## src/rtl/cpu_pkg.sv

```systemverilog
// Shared encodings for the cpu_control block: opcodes, ALU codes, mux selects, conditions, FSM states.
// The HALT state exists only when CPU_CONTROL_TRAP_EN is defined.
package cpu_pkg;

    localparam logic [3:0] OP_RTYPE = 4'h0;
    localparam logic [3:0] OP_ANDI  = 4'h1;
    localparam logic [3:0] OP_ORI   = 4'h2;
    localparam logic [3:0] OP_XORI  = 4'h3;
    localparam logic [3:0] OP_MEM   = 4'h4;
    localparam logic [3:0] OP_ADDI  = 4'h5;
    localparam logic [3:0] OP_SHIFT = 4'h8;
    localparam logic [3:0] OP_SUBI  = 4'h9;
    localparam logic [3:0] OP_CMPI  = 4'hB;
    localparam logic [3:0] OP_BCOND = 4'hC;
    localparam logic [3:0] OP_MOVI  = 4'hD;
    localparam logic [3:0] OP_LUI   = 4'hF;

    localparam logic [3:0] EXT_AND    = 4'h1;
    localparam logic [3:0] EXT_OR     = 4'h2;
    localparam logic [3:0] EXT_XOR    = 4'h3;
    localparam logic [3:0] EXT_ADD    = 4'h5;
    localparam logic [3:0] EXT_SUB    = 4'h9;
    localparam logic [3:0] EXT_CMP    = 4'hB;
    localparam logic [3:0] EXT_MOV    = 4'hD;
    localparam logic [3:0] EXT_LOAD   = 4'h0;
    localparam logic [3:0] EXT_STOR   = 4'h4;
    localparam logic [3:0] EXT_JAL    = 4'h8;
    localparam logic [3:0] EXT_JCOND  = 4'hC;
    localparam logic [3:0] EXT_LSHI_L = 4'h0;
    localparam logic [3:0] EXT_LSHI_R = 4'h1;
    localparam logic [3:0] EXT_LSH    = 4'h4;
    localparam logic [3:0] EXT_LUI    = 4'h0;

    typedef enum logic [3:0] {
        ALU_NOP  = 4'd0,
        ALU_ADD  = 4'd1,
        ALU_SUB  = 4'd2,
        ALU_CMP  = 4'd3,
        ALU_AND  = 4'd4,
        ALU_OR   = 4'd5,
        ALU_XOR  = 4'd6,
        ALU_LSH  = 4'd7,
        ALU_LUI  = 4'd8,
        ALU_PASS = 4'd9
    } alu_op_e;

    localparam logic [1:0] PCM_NEXT  = 2'd0;
    localparam logic [1:0] PCM_REG   = 2'd1;
    localparam logic [1:0] PCM_ALU   = 2'd2;
    localparam logic [1:0] A2M_REG   = 2'd0;
    localparam logic [1:0] A2M_IMM4  = 2'd1;
    localparam logic [1:0] A2M_SEIMM = 2'd2;
    localparam logic [1:0] RWM_MEM   = 2'd0;
    localparam logic [1:0] RWM_PC    = 2'd1;
    localparam logic [1:0] RWM_MOV   = 2'd2;

    localparam logic [3:0] COND_EQ = 4'd0;
    localparam logic [3:0] COND_NE = 4'd1;
    localparam logic [3:0] COND_CS = 4'd2;
    localparam logic [3:0] COND_CC = 4'd3;
    localparam logic [3:0] COND_HI = 4'd4;
    localparam logic [3:0] COND_LS = 4'd5;
    localparam logic [3:0] COND_GT = 4'd6;
    localparam logic [3:0] COND_LE = 4'd7;
    localparam logic [3:0] COND_FS = 4'd8;
    localparam logic [3:0] COND_FC = 4'd9;
    localparam logic [3:0] COND_LO = 4'd10;
    localparam logic [3:0] COND_HS = 4'd11;
    localparam logic [3:0] COND_LT = 4'd12;
    localparam logic [3:0] COND_GE = 4'd13;
    localparam logic [3:0] COND_UC = 4'd14;
    localparam logic [3:0] COND_NV = 4'd15;

    typedef enum logic [2:0] {
        FETCH  = 3'd0,
        DECODE = 3'd1,
        EXEC   = 3'd2,
        LD_RD  = 3'd3,
        LD_WB  = 3'd4,
        ST_WR  = 3'd5
`ifdef CPU_CONTROL_TRAP_EN
        , HALT = 3'd6
`endif
    } state_e;

    // cond_pc marks a conditional PC update resolved against live flags in EXEC
    typedef struct packed {
        logic    pc_en;
        logic    ir_en;
        logic    mem_w2e;
        logic    reg_we;
        logic    psr_en;
        logic    lui_m;
        logic    mov_m;
        logic    cond_pc;
        logic [1:0] pc_m;
        logic [1:0] a2m;
        logic [1:0] rwm;
        alu_op_e alu_op;
    } ctrl_t;

    function automatic ctrl_t alu_ctrl(input alu_op_e op, input logic [1:0] a2m,
                                       input logic we, input logic psr);
        ctrl_t c;
        c        = '0;
        c.pc_en  = 1'b1;
        c.alu_op = op;
        c.a2m    = a2m;
        c.reg_we = we;
        c.psr_en = psr;
        c.mov_m  = we;
        c.rwm    = we ? RWM_MOV : RWM_MEM;
        return c;
    endfunction

    function automatic ctrl_t mov_ctrl(input logic [1:0] a2m);
        ctrl_t c;
        c        = '0;
        c.pc_en  = 1'b1;
        c.reg_we = 1'b1;
        c.rwm    = RWM_MOV;
        c.a2m    = a2m;
        return c;
    endfunction

endpackage

```

## src/rtl/cpu_control_if.sv

```systemverilog
// Controller <-> datapath bundle: latched instruction and PSR flags in, enables and mux selects out.
// The halted line exists only when CPU_CONTROL_TRAP_EN is defined.
interface cpu_control_if #(
    parameter int SIZE = 16
);
    logic [SIZE-1:0] instr;
    logic [1:0]      flags1;
    logic [2:0]      flags2;
    logic            pc_en;
    logic            ir_en;
    logic            MemW1e;
    logic            MemW2e;
    logic            RegWe;
    logic            psr_en;
    logic            LUIm;
    logic            Movm;
    logic [1:0]      PCm;
    logic [1:0]      A2m;
    logic [1:0]      RWm;
    logic [3:0]      AluOp;
`ifdef CPU_CONTROL_TRAP_EN
    logic            halted;
`endif

    modport master (
        input  instr, flags1, flags2,
        output pc_en, ir_en, MemW1e, MemW2e, RegWe, psr_en, LUIm, Movm, PCm, A2m, RWm, AluOp
`ifdef CPU_CONTROL_TRAP_EN
        , output halted
`endif
    );

    modport slave (
        output instr, flags1, flags2,
        input  pc_en, ir_en, MemW1e, MemW2e, RegWe, psr_en, LUIm, Movm, PCm, A2m, RWm, AluOp
`ifdef CPU_CONTROL_TRAP_EN
        , input halted
`endif
    );
endinterface

```

## src/rtl/cpu_control_cond_eval.sv

```systemverilog
// Branch/jump condition evaluator: cond field plus PSR flags {F,C} and {Z,N,L} -> take.
module cond_eval
    import cpu_pkg::*;
(
    input  logic [3:0] cond,
    input  logic [1:0] flags1,
    input  logic [2:0] flags2,
    output logic       take
);
    logic f_s, c_s, z_s, n_s, l_s;

    assign {f_s, c_s}      = flags1;
    assign {z_s, n_s, l_s} = flags2;

    // Condition table; code 15 is the never-taken encoding
    always_comb begin
        take = 1'b0;
        case (cond)
            COND_EQ: take = z_s;
            COND_NE: take = !z_s;
            COND_CS: take = c_s;
            COND_CC: take = !c_s;
            COND_HI: take = l_s;
            COND_LS: take = !l_s;
            COND_GT: take = n_s;
            COND_LE: take = !n_s;
            COND_FS: take = f_s;
            COND_FC: take = !f_s;
            COND_LO: take = !l_s && !z_s;
            COND_HS: take = l_s || z_s;
            COND_LT: take = !n_s && !z_s;
            COND_GE: take = n_s || z_s;
            COND_UC: take = 1'b1;
            COND_NV: take = 1'b0;
            default: take = 1'b0;
        endcase
    end
endmodule

```

## src/rtl/cpu_control.sv

```systemverilog
// Multicycle Moore control FSM for the 16-bit CPU with registered enables and mux selects.
// Define CPU_CONTROL_TRAP_EN to trap undefined encodings into HALT (adds the halted output).
module cpu_control
    import cpu_pkg::*;
#(
    parameter int SIZE = 16
) (
    input  logic          clk,
    input  logic          reset,
    cpu_control_if.master bus
);
    state_e          state_q, state_d;
    state_e          dec_state_s;
    ctrl_t           ctrl_q, ctrl_d, dec_ctrl_s;
    logic            undef_s;
    logic            take_s;
    logic            unused_s;
    logic [SIZE-1:0] instr_s;
    logic [3:0]      op_s;
    logic [3:0]      ext_s;
`ifdef CPU_CONTROL_TRAP_EN
    logic            halted_q, halted_d;
`endif

    assign instr_s  = bus.instr;
    assign op_s     = instr_s[15:12];
    assign ext_s    = instr_s[7:4];
    assign unused_s = ^instr_s;

    cond_eval u_cond_eval (
        .cond   (instr_s[11:8]),
        .flags1 (bus.flags1),
        .flags2 (bus.flags2),
        .take   (take_s)
    );

    // Instruction decode: EXEC-phase controls and successor state for the latched instruction
    always_comb begin
        dec_ctrl_s  = '0;
        dec_state_s = EXEC;
        undef_s     = 1'b0;
        case (op_s)
            OP_RTYPE: begin
                case (ext_s)
                    EXT_ADD: dec_ctrl_s = alu_ctrl(ALU_ADD, A2M_REG, 1'b1, 1'b1);
                    EXT_SUB: dec_ctrl_s = alu_ctrl(ALU_SUB, A2M_REG, 1'b1, 1'b1);
                    EXT_CMP: dec_ctrl_s = alu_ctrl(ALU_CMP, A2M_REG, 1'b0, 1'b1);
                    EXT_AND: dec_ctrl_s = alu_ctrl(ALU_AND, A2M_REG, 1'b1, 1'b0);
                    EXT_OR:  dec_ctrl_s = alu_ctrl(ALU_OR,  A2M_REG, 1'b1, 1'b0);
                    EXT_XOR: dec_ctrl_s = alu_ctrl(ALU_XOR, A2M_REG, 1'b1, 1'b0);
                    EXT_MOV: dec_ctrl_s = mov_ctrl(A2M_REG);
                    default: undef_s    = 1'b1;
                endcase
            end
            OP_ADDI: dec_ctrl_s = alu_ctrl(ALU_ADD, A2M_SEIMM, 1'b1, 1'b1);
            OP_SUBI: dec_ctrl_s = alu_ctrl(ALU_SUB, A2M_SEIMM, 1'b1, 1'b1);
            OP_CMPI: dec_ctrl_s = alu_ctrl(ALU_CMP, A2M_SEIMM, 1'b0, 1'b1);
            OP_ANDI: dec_ctrl_s = alu_ctrl(ALU_AND, A2M_IMM4, 1'b1, 1'b0);
            OP_ORI:  dec_ctrl_s = alu_ctrl(ALU_OR,  A2M_IMM4, 1'b1, 1'b0);
            OP_XORI: dec_ctrl_s = alu_ctrl(ALU_XOR, A2M_IMM4, 1'b1, 1'b0);
            OP_MOVI: dec_ctrl_s = mov_ctrl(A2M_SEIMM);
            OP_SHIFT: begin
                case (ext_s)
                    EXT_LSH:    dec_ctrl_s = alu_ctrl(ALU_LSH, A2M_REG, 1'b1, 1'b0);
                    EXT_LSHI_L: dec_ctrl_s = alu_ctrl(ALU_LSH, A2M_IMM4, 1'b1, 1'b0);
                    EXT_LSHI_R: dec_ctrl_s = alu_ctrl(ALU_LSH, A2M_IMM4, 1'b1, 1'b0);
                    default:    undef_s    = 1'b1;
                endcase
            end
            OP_LUI: begin
                if (ext_s == EXT_LUI) begin
                    dec_ctrl_s       = alu_ctrl(ALU_LUI, A2M_IMM4, 1'b1, 1'b0);
                    dec_ctrl_s.lui_m = 1'b1;
                end else begin
                    undef_s = 1'b1;
                end
            end
            OP_BCOND: begin
                dec_ctrl_s.pc_en   = 1'b1;
                dec_ctrl_s.a2m     = A2M_SEIMM;
                dec_ctrl_s.alu_op  = ALU_ADD;
                dec_ctrl_s.pc_m    = PCM_ALU;
                dec_ctrl_s.cond_pc = 1'b1;
            end
            OP_MEM: begin
                case (ext_s)
                    EXT_LOAD: dec_state_s = LD_RD;
                    EXT_STOR: begin
                        dec_state_s        = ST_WR;
                        dec_ctrl_s.pc_en   = 1'b1;
                        dec_ctrl_s.mem_w2e = 1'b1;
                    end
                    EXT_JAL: begin
                        dec_ctrl_s.pc_en  = 1'b1;
                        dec_ctrl_s.reg_we = 1'b1;
                        dec_ctrl_s.rwm    = RWM_PC;
                        dec_ctrl_s.pc_m   = PCM_REG;
                    end
                    EXT_JCOND: begin
                        dec_ctrl_s.pc_en   = 1'b1;
                        dec_ctrl_s.pc_m    = PCM_REG;
                        dec_ctrl_s.cond_pc = 1'b1;
                    end
                    default: undef_s = 1'b1;
                endcase
            end
            default: undef_s = 1'b1;
        endcase
    end

    // Next state and next registered outputs; outputs are computed for the state being entered
    always_comb begin
        state_d = state_q;
        ctrl_d  = '0;
        case (state_q)
            FETCH: begin
                // ir_en low here only in the idle cycle right after reset
                if (ctrl_q.ir_en) begin
                    state_d = DECODE;
                end else begin
                    ctrl_d.ir_en = 1'b1;
                end
            end
            DECODE: begin
                if (undef_s) begin
`ifdef CPU_CONTROL_TRAP_EN
                    state_d = HALT;
`else
                    state_d      = EXEC;
                    ctrl_d.pc_en = 1'b1;
`endif
                end else begin
                    state_d = dec_state_s;
                    ctrl_d  = dec_ctrl_s;
                end
            end
            LD_RD: begin
                state_d       = LD_WB;
                ctrl_d.pc_en  = 1'b1;
                ctrl_d.reg_we = 1'b1;
                ctrl_d.rwm    = RWM_MEM;
            end
            EXEC, LD_WB, ST_WR: begin
                state_d      = FETCH;
                ctrl_d.ir_en = 1'b1;
            end
`ifdef CPU_CONTROL_TRAP_EN
            HALT: state_d = HALT;
`endif
            default: state_d = FETCH;
        endcase
`ifdef CPU_CONTROL_TRAP_EN
        halted_d = (state_d == HALT);
`endif
    end

    // FSM state and output registers
    always_ff @(posedge clk or negedge reset) begin
        if (!reset) begin
            state_q  <= FETCH;
            ctrl_q   <= '0;
`ifdef CPU_CONTROL_TRAP_EN
            halted_q <= 1'b0;
`endif
        end else begin
            state_q  <= state_d;
            ctrl_q   <= ctrl_d;
`ifdef CPU_CONTROL_TRAP_EN
            halted_q <= halted_d;
`endif
        end
    end

    assign bus.pc_en  = ctrl_q.pc_en;
    assign bus.ir_en  = ctrl_q.ir_en;
    assign bus.MemW1e = 1'b0;
    assign bus.MemW2e = ctrl_q.mem_w2e;
    assign bus.RegWe  = ctrl_q.reg_we;
    assign bus.psr_en = ctrl_q.psr_en;
    assign bus.LUIm   = ctrl_q.lui_m;
    assign bus.Movm   = ctrl_q.mov_m;
    assign bus.A2m    = ctrl_q.a2m;
    assign bus.RWm    = ctrl_q.rwm;
    assign bus.AluOp  = ctrl_q.alu_op;
    // Conditional PC select resolves against the live PSR flags during EXEC
    assign bus.PCm    = (ctrl_q.cond_pc && !take_s) ? PCM_NEXT : ctrl_q.pc_m;
`ifdef CPU_CONTROL_TRAP_EN
    assign bus.halted = halted_q;
`endif
endmodule
```

## src/flat_wrapper.sv

```systemverilog
// flat-port wrapper written by rule: the top's interface ports become plain ports
module cpu_control_flat import cpu_pkg::*;
#(
    parameter int SIZE = 16
)
  (clk, reset, bus_instr, bus_flags1, bus_flags2, bus_pc_en, bus_ir_en, bus_MemW1e, bus_MemW2e, bus_RegWe, bus_psr_en, bus_LUIm, bus_Movm, bus_PCm, bus_A2m, bus_RWm, bus_AluOp);
  cpu_control_if #(.SIZE(SIZE)) bus_i ();
  input  logic clk;
  input  logic reset;
  input wire logic [$bits(bus_i.instr)-1:0] bus_instr;
  input wire logic [$bits(bus_i.flags1)-1:0] bus_flags1;
  input wire logic [$bits(bus_i.flags2)-1:0] bus_flags2;
  output wire logic [$bits(bus_i.pc_en)-1:0] bus_pc_en;
  output wire logic [$bits(bus_i.ir_en)-1:0] bus_ir_en;
  output wire logic [$bits(bus_i.MemW1e)-1:0] bus_MemW1e;
  output wire logic [$bits(bus_i.MemW2e)-1:0] bus_MemW2e;
  output wire logic [$bits(bus_i.RegWe)-1:0] bus_RegWe;
  output wire logic [$bits(bus_i.psr_en)-1:0] bus_psr_en;
  output wire logic [$bits(bus_i.LUIm)-1:0] bus_LUIm;
  output wire logic [$bits(bus_i.Movm)-1:0] bus_Movm;
  output wire logic [$bits(bus_i.PCm)-1:0] bus_PCm;
  output wire logic [$bits(bus_i.A2m)-1:0] bus_A2m;
  output wire logic [$bits(bus_i.RWm)-1:0] bus_RWm;
  output wire logic [$bits(bus_i.AluOp)-1:0] bus_AluOp;
  assign bus_i.instr = bus_instr;
  assign bus_i.flags1 = bus_flags1;
  assign bus_i.flags2 = bus_flags2;
  assign bus_pc_en = bus_i.pc_en;
  assign bus_ir_en = bus_i.ir_en;
  assign bus_MemW1e = bus_i.MemW1e;
  assign bus_MemW2e = bus_i.MemW2e;
  assign bus_RegWe = bus_i.RegWe;
  assign bus_psr_en = bus_i.psr_en;
  assign bus_LUIm = bus_i.LUIm;
  assign bus_Movm = bus_i.Movm;
  assign bus_PCm = bus_i.PCm;
  assign bus_A2m = bus_i.A2m;
  assign bus_RWm = bus_i.RWm;
  assign bus_AluOp = bus_i.AluOp;
  cpu_control #(.SIZE(SIZE)) u_core (.clk(clk), .reset(reset), .bus(bus_i));
endmodule
```

## config.mk

```make
export PLATFORM = asap7
export DESIGN_NAME = cpu_control_flat
export DESIGN_NICKNAME = d
export VERILOG_FILES = /design/src/rtl/cpu_pkg.sv /design/src/rtl/cpu_control_if.sv /design/src/rtl/cpu_control_cond_eval.sv /design/src/rtl/cpu_control.sv /design/src/flat_wrapper.sv
export SDC_FILE = /design/constraint.sdc
export NUM_CORES = 1
export LEC_CHECK = 0
export BUFFER_PORTS_ARGS = -buffer_cell BUFx2_ASAP7_75t_R
export CAP_MARGIN = 20
export CORE_ASPECT_RATIO = 1.2
export CORE_MARGIN = 1.2
export CORE_UTILIZATION = 55
export CORNER = BC
export CTS_BUF_LIST = BUFx8_ASAP7_75t_R
export DETAILED_ROUTE_END_ITERATION = 7
export PLACE_DENSITY = 0.82
export SLEW_MARGIN = 20
export SYNTH_ARGS = -nofsm -noshare
export SYNTH_HDL_FRONTEND = slang
export SYNTH_SLANG_ARGS = --single-unit
```

## constraint.sdc

```tcl
# times in ps, capacitances in fF
create_clock -name clk -period 283 [get_ports clk]
set_input_delay 14.15 -clock clk [delete_from_list [all_inputs] [get_ports clk]]
set_output_delay 14.15 -clock clk [all_outputs]
set_load 0.5 [all_outputs]
```

; Word level (Yosys, flattened, before mapping)
; Cells that the tools add are included.
[op_classes]
n_addsub = 0
n_mul = 0
n_div = 0
order_cmp = 0
n_eq_ne = 42
shift = 0
mux = 39
bitwise = 0
reduce_logical = 28
[op_table]
columns = operator, count
row1 = case mux 18 bit (7 select lines), 1
row2 = equality test 4 bit (second input constant), 19
row3 = case mux 18 bit (2 select lines), 1
row4 = case mux 4 bit (9 select lines), 1
row5 = equality test 4 x 3 -> 1 bit (second input constant), 8
row6 = case mux 2 bit (5 select lines), 3
row7 = equality test 4 x 2 -> 1 bit (second input constant), 6
row8 = 2-to-1 mux 18 bit, 1
row9 = case mux 3 bit (6 select lines), 1
row10 = 2-to-1 mux 17 bit, 1
row11 = case mux 1 bit (16 select lines), 1
row12 = case mux 3 bit (5 select lines), 1
row13 = 2-to-1 mux 1 bit, 13
row14 = equality test 4 x 1 -> 1 bit (second input constant), 3
row15 = logical NOT 4 bit, 3
row16 = OR reduction 3 bit, 4
row17 = case mux 1 bit (5 select lines), 2
row18 = 2-to-1 mux 3 bit, 3
row19 = case mux 3 bit (3 select lines), 1
row20 = 2-to-1 mux 8 bit, 1
row21 = OR reduction 2 bit, 4
row22 = OR reduction 8 bit, 1
row23 = OR reduction 7 bit, 1
row24 = equality test 3 x 2 -> 1 bit (second input constant), 2
row25 = 15 further kinds, 27
[totals]
ff_bits = 21
latchBits = 0
mem_bits_rw = 0
mem_bits_ro = 0
input_bits = 23
elab_cells = 122
mem_count = 0

; Depth between registers and ports, before layout
; Gate-level depths: netlist of the first run.
[logic_depth]
ltp_word = 6
depth_mapped = 7
ltp_nobuf = 5

; By module
; A second synthesis of the first run with hierarchy kept.
[hier_totals]
cells_unflattened = 196
area_unflattened_um2 = 24.042
[by_module_without_submodules]
columns = mod, n_inst, cells_per_inst, area_each_um2, seq_area_each_um2
row1 = cpu_control, 1, 166, 21.228, 7.961
row2 = cond_eval, 1, 30, 2.814, 0.000

; Worst setup path before layout of the first run
; No wires, ideal clock.
[synth_timing]
path_type = flip-flop to flip-flop
from = register u_core.state_q[0]
to = register u_core.ctrl_q (netlist bit u_core.bus.AluOp[3])
setup_ps = 14.6
t_arrival_ps = 137.5
path_slack_ps = 130.9
stages_incl_launch_ff = 6
path_buffers = 1
period_less_slack_ps = 152.1
path_cell_list = DFFASRHQNx1 INVx1 AND3x1 BUFx2 AND4x1 AND2x2
[synth_via]
elab_chain_len = 2
[synth_rtl]
columns = item, line_no
row1 = start: declaration, cpu_control.sv:12  ; state_e state_q, state_d;
row2 = start signal: assignment, cpu_control.sv:166  ; state_q <= state_d;
row3 = equality test 3 x 1 -> 1 bit, cpu_control.sv:115  ; case (state_q)
row4 = 2-to-1 mux 4 bit, cpu_control.sv:115
row5 = end signal: assignment, cpu_control.sv:167  ; ctrl_q <= ctrl_d;
row6 = end: declaration, cpu_control.sv:14  ; ctrl_t ctrl_q, ctrl_d, dec_ctrl_s;
; No other way between the ends.
; A chain may end at the register's enable or synchronous reset.

; Worst setup path in the final report of the first run
; Same ends and word-level chain as after synthesis.

==> impl_metrics.json, run 1 <==
{
  "synth_area_per_cell_um2": 0.121,
  "grt_pass1_wl_um": 645,
  "hold_class": "in2reg",
  "placement.io_buffers": 35,
  "cp-startpoint": "u_core.state_q[0]",
  "p_int_mw": 0.134,
  "p_leak_nw": 14.4,
  "max_stage_delay_ps": 45,
  "seq_area_frac_synth_pct": 33.2,
  "overflow": 0,
  "power_density_nw_per_um2": 7520,
  "p_seq_share_pct": 30.2,
  "h-tree-depth": 1,
  "fin_crit_sh_pct": 57.5,
  "r2r_slack_ps": 120,
  "combPwrFrac_pct": 27.5,
  "critPathKind": "reg2reg",
  "setup_tns_ps": 0,
  "hold_violations": 0,
  "drt-pass1-iter-count": 3,
  "cts_tree": "done",
  "cp-endpoint": "u_core.bus.AluOp[3]",
  "rows": 25,
  "cts_setup_buffers": 0,
  "clockBufferDepth": 2,
  "synth_seq_cells": 20,
  "layout_min_cycle_time_ps": 163,
  "initial_core_util_pct": 58.0,
  "synth.distinct_cells": 36,
  "area_delta_synth_final_pct": 16.2,
  "status": "finished, final reports clean",
  "syn_inst": 189,
  "via_per_inst": 5.85,
  "rsz0062_at_grt": "false",
  "final_cell_mix": "38 x BUFx2, 32 x INVx1, 20 x DFFASRHQNx1, 20 x TIEHIx1, 15 x AND2x2",
  "synth_warnings": 1,
  "fp.dieH_um": 9.46,
  "diodes": 0,
  "grt_pass1_vias": 1500,
  "final_layout_size_suffix_gt1_share_pct": 39.4,
  "cpMaxStageDelayCell": "DFFASRHQNx1",
  "track_usage_pct": 6.22,
  "timing.final.ws_setup_ps": 120,
  "p_clk_share_pct": 42.4,
  "r2r_start": "u_core.state_q[0]",
  "wl_m3_um": 192,
  "tightest_slew_ps": 59.6,
  "fmax_mhz": 6140,
  "totalWireLength_um": 383,
  "swShare_pct": 32.9,
  "path_buf_inv": 1,
  "post-dp-hpwl_um": 319,
  "finalSetupViolCount": 0,
  "cp_cell_sequence": "INVx1 > AND3x1 > AND4x1 > AND2x2",
  "num_vias": 1644,
  "cts-root-buf": "BUFx8",
  "dpl_worst_slack_ps": 123,
  "relSlewSlack_pct": 81.4,
  "vdd_ir_drop_max_uv": 4790,
  "clk_latency_ps": 34,
  "end_kind": "flop",
  "numCtsBuffers": 3,
  "worstPathArrival_ps": 183,
  "drt-m2-wl_um": 131,
  "ant_nets": 0,
  "drc": 0,
  "fin_nets": 255,
  "cts.sinks": 20,
  "wl_per_cell_um": 1.36,
  "skew_ps": 1.01,
  "worstRegToRegCells": 4,
  "layout.cells.most_common": "BUFx2",
  "drtIter0Drc": 15,
  "netSwitchingPower_mw": 0.0656,
  "core_area_um2": 39.4,
  "finalMaxSlewViolations": 0,
  "start_kind": "flop",
  "r2r-end": "u_core.bus.AluOp[3]",
  "die_w_um": 8.28,
  "required_ps": 303,
  "cp_top_family": "simple AND/OR/NAND/NOR gates",
  "io_pins": 41,
  "crit_cells": 4,
  "dieArea_um2": 78.3,
  "path_clk_slew_ps": 12,
  "gp_congestion": 0.509,
  "synthesis.area_um2": 22.8,
  "drv_cap": 0,
  "wl_m4_um": 37,
  "worstPathMaxFanout": 11,
  "grt_max_degree": 18
}
[cell families after synthesis]
kind of cell	after synthesis	synth area share, %
AOI/OAI and AO/OA	41	19.3
xor gates and xnor gates	5	3.51
buffers and inverters	53	15.2
DFF	20	33.2
other	2	0.383
and+or+nand+nor	68	28.4
[cell usage after synthesis]
master,instances,share of area (%)
INVx1,32,6.1
AO221x1,1,0.64
AND4x1,9,4.0
AO33x2,1,0.64
AND4x2,1,0.51
AO21x2,1,0.45
AO32x1,4,2.0
INVx2,2,0.51
NAND3x1,1,0.70
AO22x1,1,0.57
AND3x4,1,0.89
OR5x1,2,1.0
OR2x2,4,1.5
BUFx2,10,3.2
TIELOx1,1,0.19
OR4x1,2,0.89
AND3x2,1,0.45
OA33x2,1,0.64
DFFASRHQNx1,20,33
NOR3x1,1,0.70
XOR2x2,3,2.1
BUFx4f,3,1.5
AND3x1,8,3.1
OA211x2,6,3.1
OAI21x1,1,0.51
AND2x2,15,5.7
AOI21x1,1,0.51
NAND2x1,6,2.3
XNOR2x2,2,1.4
TIEHIx1,1,0.19
AOI211x1,1,0.77
NOR2x1,10,3.8
AO21x1,12,4.6
OR3x1,7,2.7
OA21x2,11,4.9
BUFx6f,6,3.8
[how the worst min path moves through the flow]
stage / start / end / slack (ps) / cells past startpoint
floorplan: reset / u_core.bus.A2m[0] / -3 / 0
global placement: reset / u_core.bus.AluOp[1] / 23 / 1
detailed placement: reset / u_core.bus.AluOp[2] / 23 / 1
CTS: bus_instr[14] / u_core.ctrl_q[9] / 5 / 2
global route: bus_instr[14] / u_core.ctrl_q[9] / 5 / 2
finish: bus_instr[14] / u_core.ctrl_q[9] / 5 / 2
[per-stage QoR]
step	area [um^2]	instances	hold WS (ps)	utilization [%]	total power, mW
floorplan	23.7	208	-2.75	-	0.108
global placement	25.7	274	22.8	65.3	0.115
detailed placement	25.7	274	22.9	65.3	0.115
CTS	26.5	281	4.83	67.4	0.200
global route	26.5	281	5.29	67.4	0.206
finish	26.5	281	4.80	67.4	0.200
[cell type report]
| cell class | count | area (um^2) |
|---|---|---|
| Clock buffer | 3 | 0.525 |
| Inverter | 34 | 1.52 |
| Multi-Input combinational cell | 114 | 11.7 |
| Fill cell | 231 | 12.8 |
| Sequential cell | 20 | 7.58 |
| Clock inverter | 1 | 0.0729 |
| Timing Repair Buffer | 38 | 2.77 |
| Tap cell | 50 | 1.46 |
| Tie cell | 21 | 0.919 |
[state kept, by name, indices dropped and copies added, names as in the netlist, 2 cells and up]
name / cells
u_core.bus.AluOp: 4
u_core.ctrl_q: 3
u_core.state_q: 3
u_core.bus.A2m: 2
u_core.bus.RWm: 2
[metal layers]
metal  part of all wire [%]  track usage, %
M7                        0               0
M6                        0               0
M5                      5.7            3.21
M4                      9.7            1.33
M3                       50            12.7
M2                       34            13.0
[power groups by stage]
stage               Combinational, mW  Clock (mW)  Sequential, mW
floorplan                      0.0468           0          0.0616
global placement               0.0533           0          0.0616
detailed placement             0.0535           0          0.0616
CTS                            0.0545      0.0857          0.0602
global route                   0.0576      0.0886          0.0602
finish                         0.0548      0.0846          0.0602
[what timing repair did]
item	in CTS	in global routing
hold buffers	3	0
hold endpoints to repair	20	0
resized for setup	0	0
setup endpoints to repair	0	0
No activity file was read; power rests on OpenSTA's default activity.
==> run 2, diff against run 1 <==
Clock period 283 ps to 170 ps, I/O delays scaled along.
==> run 2 against run 1 <==
  * Sequential share of layout area is essentially flat
  * Setup slack lost 100 ps
  * Combinational power grew 66%
  * First-iteration DRC count grew 93%
  * Critical endpoint is now u_core.bus.A2m[1]
==> impl_metrics.json, run 2 (synthesis gave the netlist of run 1 again) <==
{
  "status": "finished, final reports clean",
  "vdd_ir_drop_max_uv": 8250,
  "skew_ps": 1.54,
  "die_w_um": 8.28,
  "drtIter0Drc": 29,
  "n_fill_cell": 232,
  "ant_nets": 0,
  "grt_max_degree": 21,
  "layout_min_cycle_time_ps": 150,
  "fin_nets": 255,
  "placement.io_buffers": 35,
  "p_clk_share_pct": 42.6,
  "grt_pass1_vias": 1541,
  "cts_tree": "done",
  "drc": 0,
  "grt_pass1_wl_um": 646,
  "io_pins": 41,
  "required_ps": 190,
  "layout.cells.most_common": "BUFx2",
  "fp.dieH_um": 9.46,
  "path_clk_slew_ps": 12,
  "critPathKind": "reg2reg",
  "fmax_mhz": 6690,
  "clk_latency_ps": 34,
  "initial_core_util_pct": 58.0,
  "finalMaxSlewViolations": 0,
  "max_stage_delay_ps": 45,
  "relSlewSlack_pct": 80.6,
  "ctsHoldBuffers": 2,
  "area_delta_synth_final_pct": 16.3,
  "clockBufferDepth": 2,
  "cp_cell_sequence": "INVx1 > AND3x1 > BUFx3 > INVx1 > AOI21x1",
  "cts_setup_buffers": 0,
  "netSwitchingPower_mw": 0.110,
  "dieArea_um2": 78.3,
  "swShare_pct": 33.2,
  "final_layout_size_suffix_gt1_share_pct": 39.4,
  "num_vias": 1639,
  "rsz0062_at_grt": "false",
  "hold_class": "in2reg",
  "cts-root-buf": "BUFx8",
  "diodes": 0,
  "via_per_inst": 5.83,
  "core_area_um2": 39.4,
  "gp_congestion": 0.508,
  "finalSetupViolCount": 0,
  "final_cell_mix": "37 x BUFx2, 32 x INVx1, 20 x DFFASRHQNx1, 20 x TIEHIx1, 15 x AND2x2",
  "path_buf_inv": 3,
  "end_kind": "flop",
  "drt-pass1-iter-count": 2,
  "numCtsBuffers": 3,
  "worstPathMaxFanout": 6,
  "post-dp-hpwl_um": 322,
  "totalWireLength_um": 393,
  "track_usage_pct": 6.24,
  "overflow": 0,
  "cts.sinks": 20,
  "largest_reg_flops": 4,
  "timing.final.ws_setup_ps": 20.5,
  "cp_top_family": "buffers and inverters",
  "dpl_worst_slack_ps": 17.3,
  "fin_crit_sh_pct": 87.9,
  "drv_cap": 0,
  "cts_resized": 0,
  "wl_per_cell_um": 1.40,
  "start_kind": "flop",
  "p_int_mw": 0.223,
  "cpMaxStageDelayCell": "DFFASRHQNx1",
  "p_leak_nw": 14.5,
  "combPwrFrac_pct": 27.3,
  "power_density_nw_per_um2": 12500,
  "hold_violations": 0,
  "setup_tns_ps": 0,
  "h-tree-depth": 1,
  "tightest_slew_ps": 62.1,
  "rows": 25,
  "cpMostUsedCell": "INVx1",
  "worstPathArrival_ps": 170,
  "p_seq_share_pct": 30.1
}
[run 2: cell types whose count changed in the layout (fill, tap and decap cells not counted)]
cell   change
BUFx2      -1
BUFx3      +1
[run 2: final timing paths]
kind	end	slack [ps]	depth (start not counted)	start
setup / recovery	u_core.bus.A2m[1]	20	5	u_core.state_q[0]
hold / removal	u_core.ctrl_q[9]	0.5	2	bus_instr[14]
setup reg to reg	u_core.bus.A2m[1]	20	5	u_core.state_q[0]
hold reg to reg	u_core.bus.ir_en	56	2	u_core.state_q[2]
max in group asynchronous	u_core.ctrl_q[9]	152	3	reset
min in group asynchronous	u_core.bus.psr_en	4	3	reset
[run 2: through the flow]
step / utilization [%] / power (mW) / hold slack, ps / std cells / cell area [um^2]
global placement: 65.6 / 0.191 / 17.2 / 275 / 25.8
floorplan: - / 0.180 / -8.40 / 208 / 23.7
global route: 67.4 / 0.344 / 0.728 / 281 / 26.6
finish: 67.4 / 0.333 / 0.525 / 281 / 26.6
detailed placement: 65.6 / 0.192 / 17.6 / 275 / 25.8
CTS: 67.4 / 0.333 / 0.271 / 281 / 26.6
[run 2: power groups by stage]
stage	clock, mW	combinational (mW)	sequential (mW)
floorplan	0	0.0779	0.102
global placement	0	0.0887	0.102
detailed placement	0	0.0892	0.102
CTS	0.142	0.0904	0.100
global route	0.148	0.0957	0.100
finish	0.142	0.0909	0.100
[run 2: cell type report]
cell class | count | area [um^2] | area share (%)
clock buffer | 3 | 0.525 | 1.98
tap | 50 | 1.46 | 5.49
inverter | 34 | 1.52 | 5.71
multi-input combinational | 114 | 11.7 | 44.0
tie | 21 | 0.919 | 3.46
sequential | 20 | 7.58 | 28.6
timing repair buffer | 38 | 2.78 | 10.5
clock inverter | 1 | 0.0729 | 0.275
[run 2: layer usage]
layer	wire, um	vias to the layer above	GRT usage [%]
M5	18	0	2.61
M1	-	688	-
M7	0	-	0
M4	37	19	1.38
M6	0	0	0
M3	193	91	12.8
M2	143	841	13.5
